$ cat src/rtl/fir_result_reader.sv
// Purpose: reads a filled 256x26 FIR output memory out sequentially and streams each word on valid/ready with a last flag.
// Ports:   clk/reset, start/num_words/busy/done control, mem_* read port (never writes), out_* result stream.
// Latency: first out_valid 2 cycles after the first read issue; up to 1 word/cycle sustained.
// Backpressure: reads stall once buffered plus in-flight words fill the 2-entry skid buffer; head word holds while out_ready=0.
module fir_result_reader #(
   parameter int DATA_W    = 26,
   parameter int ADDR_W    = 8,
   parameter int BUF_DEPTH = 2
) (
   input  logic                clk,
   input  logic                reset,
   input  logic                start,
   input  logic [ADDR_W:0]     num_words,
   output logic                busy,
   output logic                done,
   output logic                mem_nce,
   output logic                mem_nwrt,
   output logic [ADDR_W-3:0]   mem_ra,
   output logic [1:0]          mem_ca,
   input  logic [DATA_W-1:0]   mem_do,
   output logic [DATA_W-1:0]   out_data,
   output logic                out_valid,
   input  logic                out_ready,
   output logic                out_last
);

   localparam int              MAX_WORDS_I = 1 << ADDR_W;
   localparam logic [ADDR_W:0] MAX_WORDS   = MAX_WORDS_I[ADDR_W:0];

   typedef enum logic [1:0] {S_IDLE, S_READ, S_DRAIN, S_DONE} state_t;

   state_t            state_q, state_d;
   logic [ADDR_W:0]   addr_q, addr_d;   // one bit wider than the memory address so it never wraps
   logic [ADDR_W:0]   len_q, len_d;
   logic              inflight_q;        // a read was issued last cycle; mem_do is valid now
   logic              inflight_last_q;

   logic [DATA_W-1:0] buf_dat_q  [BUF_DEPTH];
   logic              buf_last_q [BUF_DEPTH];
   logic              rd_ptr_q, wr_ptr_q;
   logic [1:0]        cnt_q;

   logic              pop, push, issue, issue_last, drain_empty;
   logic [2:0]        used;

   assign out_valid = (cnt_q != 2'd0);
   assign out_data  = buf_dat_q[rd_ptr_q];
   assign out_last  = out_valid & buf_last_q[rd_ptr_q];
   assign pop       = out_valid & out_ready;
   assign push      = inflight_q;

   // Slots that will be occupied after this edge, not counting a new read.
   // Counting the word leaving this cycle lets reads continue back-to-back
   // at 1 word/cycle while still never overrunning the buffer.
   assign used       = {1'b0, cnt_q} + {2'b0, inflight_q} - {2'b0, pop};
   assign issue      = (state_q == S_READ) && (used < 3'(BUF_DEPTH));
   assign issue_last = (addr_q == len_q - 1'b1);

   // Nothing pending after this edge: buffer empties and no read returns.
   assign drain_empty = !inflight_q && ((cnt_q == 2'd0) || (cnt_q == 2'd1 && pop));

   assign mem_nce  = ~issue;
   assign mem_nwrt = 1'b1;
   assign mem_ra   = addr_q[ADDR_W-1:2];
   assign mem_ca   = addr_q[1:0];
   assign busy     = (state_q == S_READ) || (state_q == S_DRAIN);
   assign done     = (state_q == S_DONE);

   always_comb begin
      state_d = state_q;
      addr_d  = addr_q;
      len_d   = len_q;
      case (state_q)
         S_IDLE: begin
            if (start) begin
               if (num_words == '0) begin
                  state_d = S_DONE;
               end else begin
                  len_d   = (num_words > MAX_WORDS) ? MAX_WORDS : num_words;
                  addr_d  = '0;
                  state_d = S_READ;
               end
            end
         end
         S_READ: begin
            if (issue) begin
               addr_d = addr_q + 1'b1;
               if (issue_last) state_d = S_DRAIN;
            end
         end
         S_DRAIN: begin
            if (drain_empty) state_d = S_DONE;
         end
         default: state_d = S_IDLE;
      endcase
   end

   always_ff @(posedge clk or posedge reset) begin
      if (reset) begin
         state_q         <= S_IDLE;
         addr_q          <= '0;
         len_q           <= '0;
         inflight_q      <= 1'b0;
         inflight_last_q <= 1'b0;
      end else begin
         state_q         <= state_d;
         addr_q          <= addr_d;
         len_q           <= len_d;
         inflight_q      <= issue;
         inflight_last_q <= issue & issue_last;
      end
   end

   // Skid buffer: the returning word is written the edge after its read issued.
   always_ff @(posedge clk or posedge reset) begin
      if (reset) begin
         for (int i = 0; i < BUF_DEPTH; i++) begin
            buf_dat_q[i]  <= '0;
            buf_last_q[i] <= 1'b0;
         end
         rd_ptr_q <= 1'b0;
         wr_ptr_q <= 1'b0;
         cnt_q    <= 2'd0;
      end else begin
         if (push) begin
            buf_dat_q[wr_ptr_q]  <= mem_do;
            buf_last_q[wr_ptr_q] <= inflight_last_q;
            wr_ptr_q             <= ~wr_ptr_q;
         end
         if (pop) rd_ptr_q <= ~rd_ptr_q;
         cnt_q <= cnt_q + {1'b0, push} - {1'b0, pop};
      end
   end

endmodule

$ cat config.mk
export PLATFORM = asap7
export DESIGN_NAME = fir_result_reader
export DESIGN_NICKNAME = d
export VERILOG_FILES = /design/src/rtl/fir_result_reader.sv
export SDC_FILE = /design/constraint.sdc
export NUM_CORES = 1
export LEC_CHECK = 0
export ABC_CLOCK_PERIOD_IN_PS = 630
export BUFFER_PORTS_ARGS = -buffer_cell BUFx2_ASAP7_75t_R
export CAP_MARGIN = 20
export CORE_MARGIN = 1
export CORE_UTILIZATION = 51
export CORNER = WC
export CTS_CLUSTER_DIAMETER = 5
export CTS_CLUSTER_SIZE = 20
export DETAILED_ROUTE_END_ITERATION = 16
export PLACE_DENSITY = 0.74
export SYNTH_ARGS = -nofsm -noshare
export SYNTH_HDL_FRONTEND = slang
export SYNTH_SLANG_ARGS = --single-unit
$ cat constraint.sdc
# times in ps, capacitances in fF
create_clock -name clk -period 630 [get_ports clk]
set_input_delay 31.5 -clock clk [delete_from_list [all_inputs] [get_ports clk]]
set_output_delay 31.5 -clock clk [all_outputs]
set_load 5 [all_outputs]
**Yosys cells after proc, flatten, opt, wreduce, memory -nomap -nowiden**

Index checks and enable logic that the tools add are counted.

- Reduce and logical (&&, ||, !) cells: 15
- Magnitude comparators: 5
- Eq/ne operators: 10
- Muxes and demuxes: 23
- Bitwise gates (word level): 9
- Add/sub/neg operators: 6

Operators by type and width:

| cell | count |
|---|---|
| two-way mux 26 bit | 4 |
| bitwise mux 52 bit | 1 |
| two-way mux 9 bit | 4 |
| demux 26 bit (select 1 bit) | 1 |
| case mux 9 bit (2 select lines) | 1 |
| two-way mux 2 bit | 5 |
| inequality test 2 bit (second input constant) | 5 |
| adder 9 x 1 -> 9 bit (second input constant) | 1 |
| equality test 9 bit | 1 |
| greater-than comparator 9 bit (second input constant) | 1 |
| zero test 9 bit | 1 |
| subtractor 9 x 1 -> 9 bit (second input constant) | 1 |
| AND reduction 4 bit | 2 |
| case mux 2 bit (3 select lines) | 1 |
| equality test 2 x 1 -> 1 bit (second input constant) | 2 |
| equality test 2 bit (second input constant) | 2 |
| >= comparator 2 bit (second input constant) | 2 |
| logical AND 1 bit | 4 |
| zero test 2 bit | 2 |
| two-way mux 1 bit | 4 |
| inverter 1 bit | 4 |
| inverter 1 -> 2 bit | 2 |
| nonzero test 2 bit | 2 |
| adder 2 x 1 -> 3 bit | 1 |
| 11 further kinds | 14 |

- Register bits after elaboration: 80

**Depth between registers and ports, before layout**

Gate-level depths: netlist (run 1).

- Depth after elaboration: 7
- Gate-level depth with buffers: 7

**Worst setup path before layout (run 1)**

No wires, ideal clock.

- Path type: reg2reg
- From: reg len_q[1]
- To: reg state_q[0]
- Period minus slack after synthesis: 467.1 ps
- Library setup time: 10.6 ps
- Path buffers: 1
- Arrival time: 456.5 ps
- Setup slack: 162.9 ps
- Stages on the path, launching flop included: 7
- Cells stage by stage: DFFASRHQNx1 > AND4x2 > XNOR2x2 > OR4x2 > OR5x1 > OA211x2 > BUFx6f

- Word-level cells in the longest chain between the ends: 4

Ends and longest elaborated chain:

| element | RTL line | text |
|---|---|---|
| start, declared | 34 | `logic [ADDR_W:0] len_q, len_d;` |
| start signal, assigned | 108 | `len_q <= len_d;` |
| subtractor 9 x 1 -> 9 bit | 57 | `assign issue_last = (addr_q == len_q - 1'b1);` |
| equality test 9 bit | 57 |  |
| inequality test 2 bit (no source line) | n/a |  |
| AND reduction 4 bit (no source line) | n/a |  |
| end signal, assigned | 106 | `state_q <= state_d;` |
| end, declared | 32 | `state_t state_q, state_d;` |

Every way passes these cells.
A chain may end at the register's enable or synchronous reset.

**Worst setup path after layout (run 1)**

- From: reg state_q[0]
- To: out mem_nce

- Word-level cells in the longest chain between the ends: 3

Ends and longest elaborated chain:

| element | RTL line | text |
|---|---|---|
| equality test 2 x 1 -> 1 bit | 56 | `assign issue = (state_q == S_READ) && (used < 3'(BUF_DEPTH));` |
| logical AND 1 bit | 56 |  |
| via issue | 43 | `logic pop, push, issue, issue_last, drain_empty;` |
| inverter 1 bit | 62 | `assign mem_nce = ~issue;` |
| end, declared | 16 | `output logic mem_nce,` |

The timed path passes the listed nets, and every way through them passes these cells.

==> results of run 1 <==
[cells in the mapped netlist (all sizes together)]
master      n  area share (%)
AND4        1            0.18
AO211       1            0.35
OAI21       1            0.18
AO32        1            0.18
AND5        2            0.62
OA22        1            0.22
OR3        10             1.3
INV        55             3.6
NOR2        3            0.40
OA31        2            0.66
AO21       18             2.4
NAND2      88              12
OR2         6            0.79
XOR2        7             1.7
DFFASRHQN  80              46
OA211       5            0.88
AOI21       4            0.71
OA21       88              14
OR4         7             1.1
XNOR2       9             2.2
AOI211      5             1.3
AO31        1            0.35
NAND3       2            0.48
OAI22       1            0.22
OR5         3            0.55
AND3       18             2.4
AND2       11             1.5
TIEHI       1           0.066
BUF        32             3.9
AOI22       1            0.22
NOR3        2            0.48
[metrics by stage]
stage | instances | power, mW | instance area [um2] | setup WS, ps | util (%)
finish | 759 | 0.796 | 81.9 | 127 | 65.2
CTS | 758 | 0.799 | 81.8 | 123 | 65.2
floorplan | 546 | 0.658 | 69.7 | 163 | -
detailed placement | 678 | 0.725 | 75.6 | 175 | 60.2
global route | 759 | 0.828 | 81.9 | 104 | 65.2
global placement | 678 | 0.720 | 75.6 | 181 | 60.2
[final timing paths]
path                               from           end  slack, ps
max                          state_q[0]       mem_nce        127
min                               reset      cnt_q[1]         10
max reg2reg                    len_q[1]    state_q[1]        173
min reg2reg                buf_dat_q[8]  buf_dat_q[8]        102
max in group asynchronous         reset      len_q[7]        447
min in group clk                  start     addr_q[4]         12
[timing repair]
| item | 4_1_cts | 5_1_grt |
|---|---|---|
| hold buffers | 64 | 1 |
| setup endpoints to repair | 0 | 0 |
| endpoints found under the hold margin | 86 | 1 |
| setup buffers | 0 | 0 |
[sequential cells by signal (all words and copies together) (netlist names)]
signal / flops
len_q: 9
rd_ptr_q: 1
buf_last_q: 2
cnt_q: 2
wr_ptr_q: 1
addr_q: 9
state_q: 2
buf_dat_q: 52
inflight_last_q: 1
inflight_q: 1
[cell type report]
type / instances / area [um2]
Clock buffer: 14 / 1.41
Clock inverter: 2 / 0.160
Fill cell: 700 / 43.6
Inverter: 55 / 2.43
Multi-Input combinational cell: 298 / 30.8
Sequential cell: 80 / 30.3
Tap cell: 82 / 2.39
Tie cell: 81 / 3.54
Timing Repair Buffer: 147 / 10.8
[kinds of logic after synthesis]
family / synth area share, %
AO/OA/AOI/OAI: 21.2
XOR/XNOR: 3.88
AND/OR/NAND/NOR: 21.4
buffers and inverters: 7.58
other: 0.0661
flip-flops: 45.8
[critical path: cells and delay by family (launching register included)]
kind          cells  cell delay, ps
buf+inv           3             146
simple gates      2              96
flops             1             137
[where the power goes]
part / switching (mW) / internal, mW
sequential: 0.0524 / 0.204
combinational: 0.241 / 0.229
clock: 0.0384 / 0.0312
total: 0.332 / 0.464
[per-layer routing]
metal	share of wire, %	track usage, %	wire length [um]	vias up
M7	0	0	0	-
M6	0	0	0	0
M5	3.2	2.89	39	2
M4	8.9	2.65	109	46
M3	50	18.3	616	257
M2	38	19.5	460	2600
M1	-	-	-	1855
==> reports/results.txt, run 1 <==
TNS Setup: 0 ps
WL per Instance: 1.62 um
#FFs+latches synth: 80
Routed WL: 1230 um
IO Pins: 79
final setup skew: 6.21 ps
share of cells above drive strength 1: 44.3%
die height: 13.4 um
Worst setup SP type: flip-flop
fmax: 1990 MHz
most frequent cells in the layout: BUFx2 (148), NAND2x1 (88), OA21x2 (88)
vias in the first global route: 4721
port buffer count: 77
first-pass GRT wire length: 2110 um
Reg clk slew, reported paths: 37 ps
clk sinks: 80
WP data arrival: 472 ps
CP Data Required Time: 599 ps
# diodes: 0
Hold Crit Class: in2async
Nets: 711
Post-Synthesis Cells: 466
core footprint: 126 um2
H-tree depth: 3
Tot GR Track Use: 8.85%
Die ar.: 179 um2
period utilization: 79.9%
DP HPWL: 849 um
crit path kind: reg2out
Crit-path slowest cell: DFFASRHQNx1
CP peak stage delay: 137 ps
pwr/cell area: 9720 nW/um2
Syn-to-layout area delta: 23.8%
Skew-Pair Late Insertion Delay: 92 ps
cts repair resizes: 0
remaining global-route overflow: 0
DRC: 0
Clk Tree Root Cell: BUFx4
clock buffer depth: 2
unrepaired setup endpoints after global routing: no
CP Cell Sequence: INVx1, AND2x2, AND2x2, INVx1, BUFx2
Rows: 41
post-DR vias/cell: 6.27
Max transition margin: 13.9%
routed via count: 4760
Post-Syn Area per Cell: 0.142 um2
Syn. warnings: 1
Crit. End Element: output port
sequential area share after synthesis: 45.8%
Post-Synthesis Cell Area: 66.2 um2
crit-path max FO: 9
worst-margin pin slew: 275 ps
Hold Worst Slack: 10.5 ps
Slew Viols, Final: 0
GP Congestion: 0.532
pin count of the biggest net entering global routing: 56
Final Setup Violations: 0
reg2reg path depth: 5
Initial Util: 52.7%
CTS buffer count: 9
First DRT Iteration DRCs: 140
Cell variety after synth: 36
outcome: completed
remaining antenna violation count: 0
Tmin final: 503 ps
CTS tree: done
number of max-cap violations: 0
Final Hold Fails: 0
most common cell after layout, fill and taps aside: BUFx2
chip width: 13.4 um
Worst VDD drop: 3.56 mV
static leakage: 731 nW
Pre-antenna DRT Iters: 4
Power figures use the tool's default switching activity.
==> inputs of run 2 (changes only) <==
- ABC_CLOCK_PERIOD_IN_PS: 630 -> 460
- PLACE_DENSITY: 0.74 -> 0.77
- clock period: 630 -> 460 ps (I/O delays scaled with it)
==> run 2 against run 1 <==
  * Combinational power is 40% higher
  * Cell area grew 1.5%
  * Cell count grew 1.6%
  * Routed wire length up 1.5%
  * Via count grew 1.9%
  * Total power is 39% higher
  * Worst hold slack got worse by 8.2 ps
  * Die area stayed put
  * First-iteration DRC count is 33% lower
  * Global-route usage barely moved
==> reports/results.txt, run 2 (synthesized netlist as in run 1, its figures left out) <==
Reg with most FFs: buf_dat_q
first-pass GRT wire length: 2100 um (-0.38%)
port buffer count: 77 (unchanged)
fmax: 2190 MHz
remaining antenna violation count: 0 (unchanged)
final setup skew: 5.42 ps (-0.794 ps)
Final Hold Fails: 0 (unchanged)
core footprint: 126 um2 (unchanged)
Reg clk slew, reported paths: 35 ps (-2 ps)
unrepaired setup endpoints after global routing: no
vias in the first global route: 4749 (+0.59%)
Final Setup Violations: 0 (unchanged)
Nets: 724 (+1.8%)
Largest register FFs: 52 (unchanged)
DRC: 0 (unchanged)
Die ar.: 179 um2 (unchanged)
pin count of the biggest net entering global routing: 49 (-13%)
pwr/cell area: 13300 nW/um2 (+37%)
TNS Setup: 0 ps (unchanged)
Skew-Pair Late Insertion Delay: 91 ps (about the same)
WP data arrival: 541 ps (+70 ps)
chip width: 13.4 um (unchanged)
Rows: 41 (unchanged)
Worst setup SP type: flip-flop
period utilization: 99.3%
die height: 13.4 um (unchanged)
WL M2: 426 um (-7.4%)
outcome: completed
worst-margin pin slew: 229 ps (-46.6 ps)
CTS buffer count: 9 (unchanged)
CP Data Required Time: 545 ps (-54 ps)
number of max-cap violations: 0 (unchanged)
Initial Util: 52.7% (unchanged)
WL M3: 628 um (+1.9%)
crit path kind: reg2reg
Tmin final: 457 ps
reg2reg setup slack: 3 ps (-170 ps)
remaining global-route overflow: 0 (unchanged)
Hold Worst Slack: 2.31 ps (-8.18 ps)
H-tree depth: 3 (unchanged)
Syn-to-layout area delta: 25.6%
share of cells above drive strength 1: 45.3% (+0.97 points)
Slew Viols, Final: 0 (unchanged)
Setup crit start: len_q[2]
Max transition margin: 28.5% (+15 points)
crit-path max FO: 5 (-4)
routed via count: 4850 (+1.9%)
worst r2r src: len_q[2]
Hold Crit Class: in2async
DP HPWL: 888 um (+4.6%)
IO Pins: 79 (unchanged)
M4 wire len: 150 um (+38%)
Clk Tree Root Cell: BUFx4
post-DR vias/cell: 6.29 (+0.30%)
Largest regs: buf_dat_q: 52 flops, addr_q: 9 flops, len_q: 9 flops
GP Congestion: 0.531 (-0.24%)
most frequent cells in the layout: BUFx2 (153), NAND2x1 (88), OA21x2 (88)
Pre-antenna DRT Iters: 2 (-2)
First DRT Iteration DRCs: 94 (-33%)
clk sinks: 80 (unchanged)
WL per Instance: 1.61 um (-0.11%)
# diodes: 0 (unchanged)
Routed WL: 1240 um (+1.5%)
static leakage: 755 nW (+3.4%)
most common cell after layout, fill and taps aside: BUFx2
Crit. End Element: flip-flop
CTS tree: done
Tot GR Track Use: 8.84% (-0.017 points)
Worst VDD drop: 4.83 mV (+36%)
clock buffer depth: 2 (unchanged)
[run 2: cell count changes in the layout (fill, tap and decap cells not counted)]
cell | before | now
INVx4 | 1 | 0
BUFx3 | 0 | 5
BUFx6f | 0 | 3
INVx3 | 2 | 3
BUFx10 | 1 | 2
BUFx5 | 3 | 1
BUFx2 | 148 | 153
[run 2: timing repair]
item / CTS / global route
hold buffers: 63 / 1
gates resized for setup: 0 / 2
endpoints found under the hold margin: 107 / 1
setup buffers: 2 / 2
setup endpoints to repair: 1 / 3
[run 2: final timing paths]
path / endpoint / depth (start not counted)
min reg2reg: buf_dat_q[6] / 2
max: state_q[0] / 5
max in group asynchronous: buf_dat_q[35] / 4
min in group clk: len_q[4] / 4
min: buf_dat_q[7] / 3
max reg2reg: state_q[0] / 5
[run 2: critical path, stage by stage, from the launching register on]
cell,delay [ps]
DFFASRHQNx1,121
XOR2x2,63
OR5x1,81
AO32x1,55
OR5x1,73
OA211x2,56
[run 2: area by class of cell]
| type | count | area [um2] |
|---|---|---|
| fillers | 629 | 42.4 |
| multi-input cells | 298 | 30.8 |
| flip-flops and latches | 80 | 30.3 |
| repair buffers | 160 | 12.0 |
| tie cells | 81 | 3.54 |
| inverters | 55 | 2.43 |
| well taps | 82 | 2.39 |
| clock buffers | 13 | 1.47 |
| clock inverters | 2 | 0.146 |
[run 2: routing by layer]
metal / up-vias / part of all wire, % / global-route usage [%]
M1: 1880 / - / -
M2: 2636 / 34 / 19.2
M3: 287 / 50 / 18.2
M4: 47 / 12 / 3.17
M5: 0 / 3.1 / 2.86
M6: 0 / 0 / 0
M7: - / 0 / 0
[run 2: metrics by stage]
stage          worst slack [ps]  util [%]  total power [mW]  instance area, um2  instances
2_1_floorplan              1.61         -             0.901                69.7        546
3_3_place_gp               14.7      60.9             0.993                76.5        688
3_5_place_dp               9.04      60.9              1.00                76.5        688
4_1_cts                    6.19      66.0              1.11                82.8        768
5_1_grt                   0.884      66.2              1.15                83.1        771
6_report                   3.37      66.2              1.11                83.1        771
[run 2: power breakdown]
group / internal, mW / switching (mW)
clock network: 0.0465 / 0.0517
registers: 0.279 / 0.0681
logic: 0.323 / 0.337
total: 0.648 / 0.457
==> inputs of run 3 (changes only) <==
- CTS_BUF_LIST: unset -> BUFx8_ASAP7_75t_R
==> run 3 against run 2 <==
  * Cell count fell by 4.3%
  * Critical path depth unchanged
  * Register-to-register slack barely moved
  * Utilization fell by 1.7 points
  * Cell area fell by 2.6%
  * Worst setup slack better by 0.16 ps
  * Die area did not move
  * Clock skew shrank 1.5 ps
  * Fmax barely moved
  * Sequential power barely moved
==> reports/results.txt, run 3 (synthesized netlist as in run 1, its figures left out) <==
static leakage: 728 nW (-3.6%)
core footprint: 126 um2 (unchanged)
Final Setup Violations: 0 (unchanged)
Rows: 41 (unchanged)
Reg with most FFs: buf_dat_q
Largest regs: buf_dat_q: 52 flops, addr_q: 9 flops, len_q: 9 flops
share of cells above drive strength 1: 42.4% (-2.9 points)
Non-Filler Instances: 738 (-4.3%)
routed via count: 4691 (-3.3%)
pin count of the biggest net entering global routing: 49 (unchanged)
Crit. End Element: flip-flop
CP Data Required Time: 527 ps (-18 ps)
GP Congestion: 0.531 (unchanged)
Pint: 0.652 mW (+0.61%)
first-pass GRT wire length: 2020 um (-3.6%)
placed cell count: 688 (unchanged)
Largest register FFs: 52 (unchanged)
CTS buffer count: 9 (unchanged)
Net Sw Frac: 41.1% (-0.20 points)
Hold Crit Class: in2reg
pwr/cell area: 13700 nW/um2 (+2.9%)
Clk Tree Root Cell: BUFx8
Syn-to-layout area delta: 22.4%
final core occ: 64.5% (-1.7 points)
DRC: 0 (unchanged)
remaining antenna violation count: 0 (unchanged)
DP HPWL: 888 um (unchanged)
Tmin final: 456 ps (-0.156 ps)
outcome: completed
total power: 1.11 mW (+0.27%)
post-DR vias/cell: 6.36 (+1.0%)
most frequent cells in the layout: BUFx2 (119), NAND2x1 (88), OA21x2 (88)
Placed Area: 76.5 um2 (unchanged)
Worst setup SP type: flip-flop
Max transition margin: 27.9% (-0.62 points)
clock share of power: 9.8% (+0.9 points)
Final Hold Fails: 0 (unchanged)
unrepaired setup endpoints after global routing: no
crit path kind: reg2reg
Worst VDD drop: 4.90 mV (+1.4%)
pre-CTS setup slack: 9.04 ps (unchanged)
Reg clk slew, reported paths: 23 ps (-12 ps)
WP data arrival: 523 ps (-18 ps)
WL per Instance: 1.63 um (+1.1%)
vias in the first global route: 4517 (-4.9%)
Seq pwr share: 31.5% (about the same)
CTS tree: done
Die ar.: 179 um2 (unchanged)
Hold Worst Slack: 3.90 ps (+1.60 ps)
P_sw: 0.456 mW (-0.22%)
FILL cells: 639 (+1.6%)
TNS Setup: 0 ps (unchanged)
clk sinks: 80 (unchanged)
crit-path max FO: 5 (unchanged)
Initial Util: 52.7% (unchanged)
Skew-Pair Late Insertion Delay: 75 ps (-16 ps)
First DRT Iteration DRCs: 97 (+3.2%)
Pre-antenna DRT Iters: 2 (unchanged)
final setup skew: 3.88 ps (-1.54 ps)
Tot GR Track Use: 8.55% (-0.28 points)
fmax: 2190 MHz (about the same)
chip width: 13.4 um (unchanged)
# diodes: 0 (unchanged)
H-tree depth: 3 (unchanged)
post-route cell area: 81.0 um2 (-2.6%)
worst-margin pin slew: 231 ps (+2.00 ps)
Logic pwr share: 58.7% (-1.0 points)
Routed WL: 1200 um (-3.2%)
Slew Viols, Final: 0 (unchanged)
period utilization: 99.2% (about the same)
remaining global-route overflow: 0 (unchanged)
die height: 13.4 um (unchanged)
clock buffer depth: 2 (unchanged)
IO Pins: 79 (unchanged)
most common cell after layout, fill and taps aside: BUFx2
number of max-cap violations: 0 (unchanged)
port buffer count: 77 (unchanged)
Nets: 691 (-4.6%)
Final Worst Setup Slack: 3.53 ps (+0.156 ps)
## run 3: worst max-delay path: stages (launching register included)
cell         delay [ps]
DFFASRHQNx1         117
XOR2x2               63
OR5x1                82
AO32x1               55
OR5x1                73
OA211x2              56
## run 3: final cells by class
cell class              instances  area (um2)  area share [%]
inverters                      55        2.45            3.02
multi-input cells             298        30.8            38.0
well taps                      82        2.39            2.95
tie cells                      81        3.54            4.38
flip-flops and latches         80        30.3            37.5
clock buffers                   9        1.57            1.94
clock inverters                 6       0.350           0.432
repair buffers                127        9.55            11.8
## run 3: power by group through the flow
stage	clock, mW	combinational [mW]	sequential, mW
2_1_floorplan	0	0.555	0.346
3_3_place_gp	0	0.642	0.351
3_5_place_dp	0	0.648	0.353
4_1_cts	0.110	0.654	0.350
5_1_grt	0.115	0.682	0.356
6_report	0.108	0.652	0.350
## run 3: routing by layer
metal / up-vias / GRT usage, % / wire length (um)
M1: 1814 / - / -
M2: 2559 / 19.0 / 426
M3: 271 / 17.1 / 594
M4: 47 / 3.21 / 144
M5: 0 / 2.79 / 39
M6: 0 / 0 / 0
M7: - / 0 / 0
## run 3: what timing repair did
item	CTS	global route
endpoints found under the setup margin	0	1
hold buffers	34	1
hold endpoints to repair	60	1
setup buffers	0	0
resized for setup	0	1
## run 3: path summary, 6_finish.rpt
kind,end,slack (ps),depth (start not counted),startpoint
worst min-delay path,len_q[5],4,3,num_words[5]
worst max-delay path,state_q[0],4,5,len_q[2]
worst max register to register,state_q[0],4,5,len_q[2]
min in group asynchronous,buf_dat_q[7],24,3,reset
worst min register to register,buf_dat_q[6],103,2,buf_dat_q[6]
max in group asynchronous,buf_dat_q[35],282,4,reset
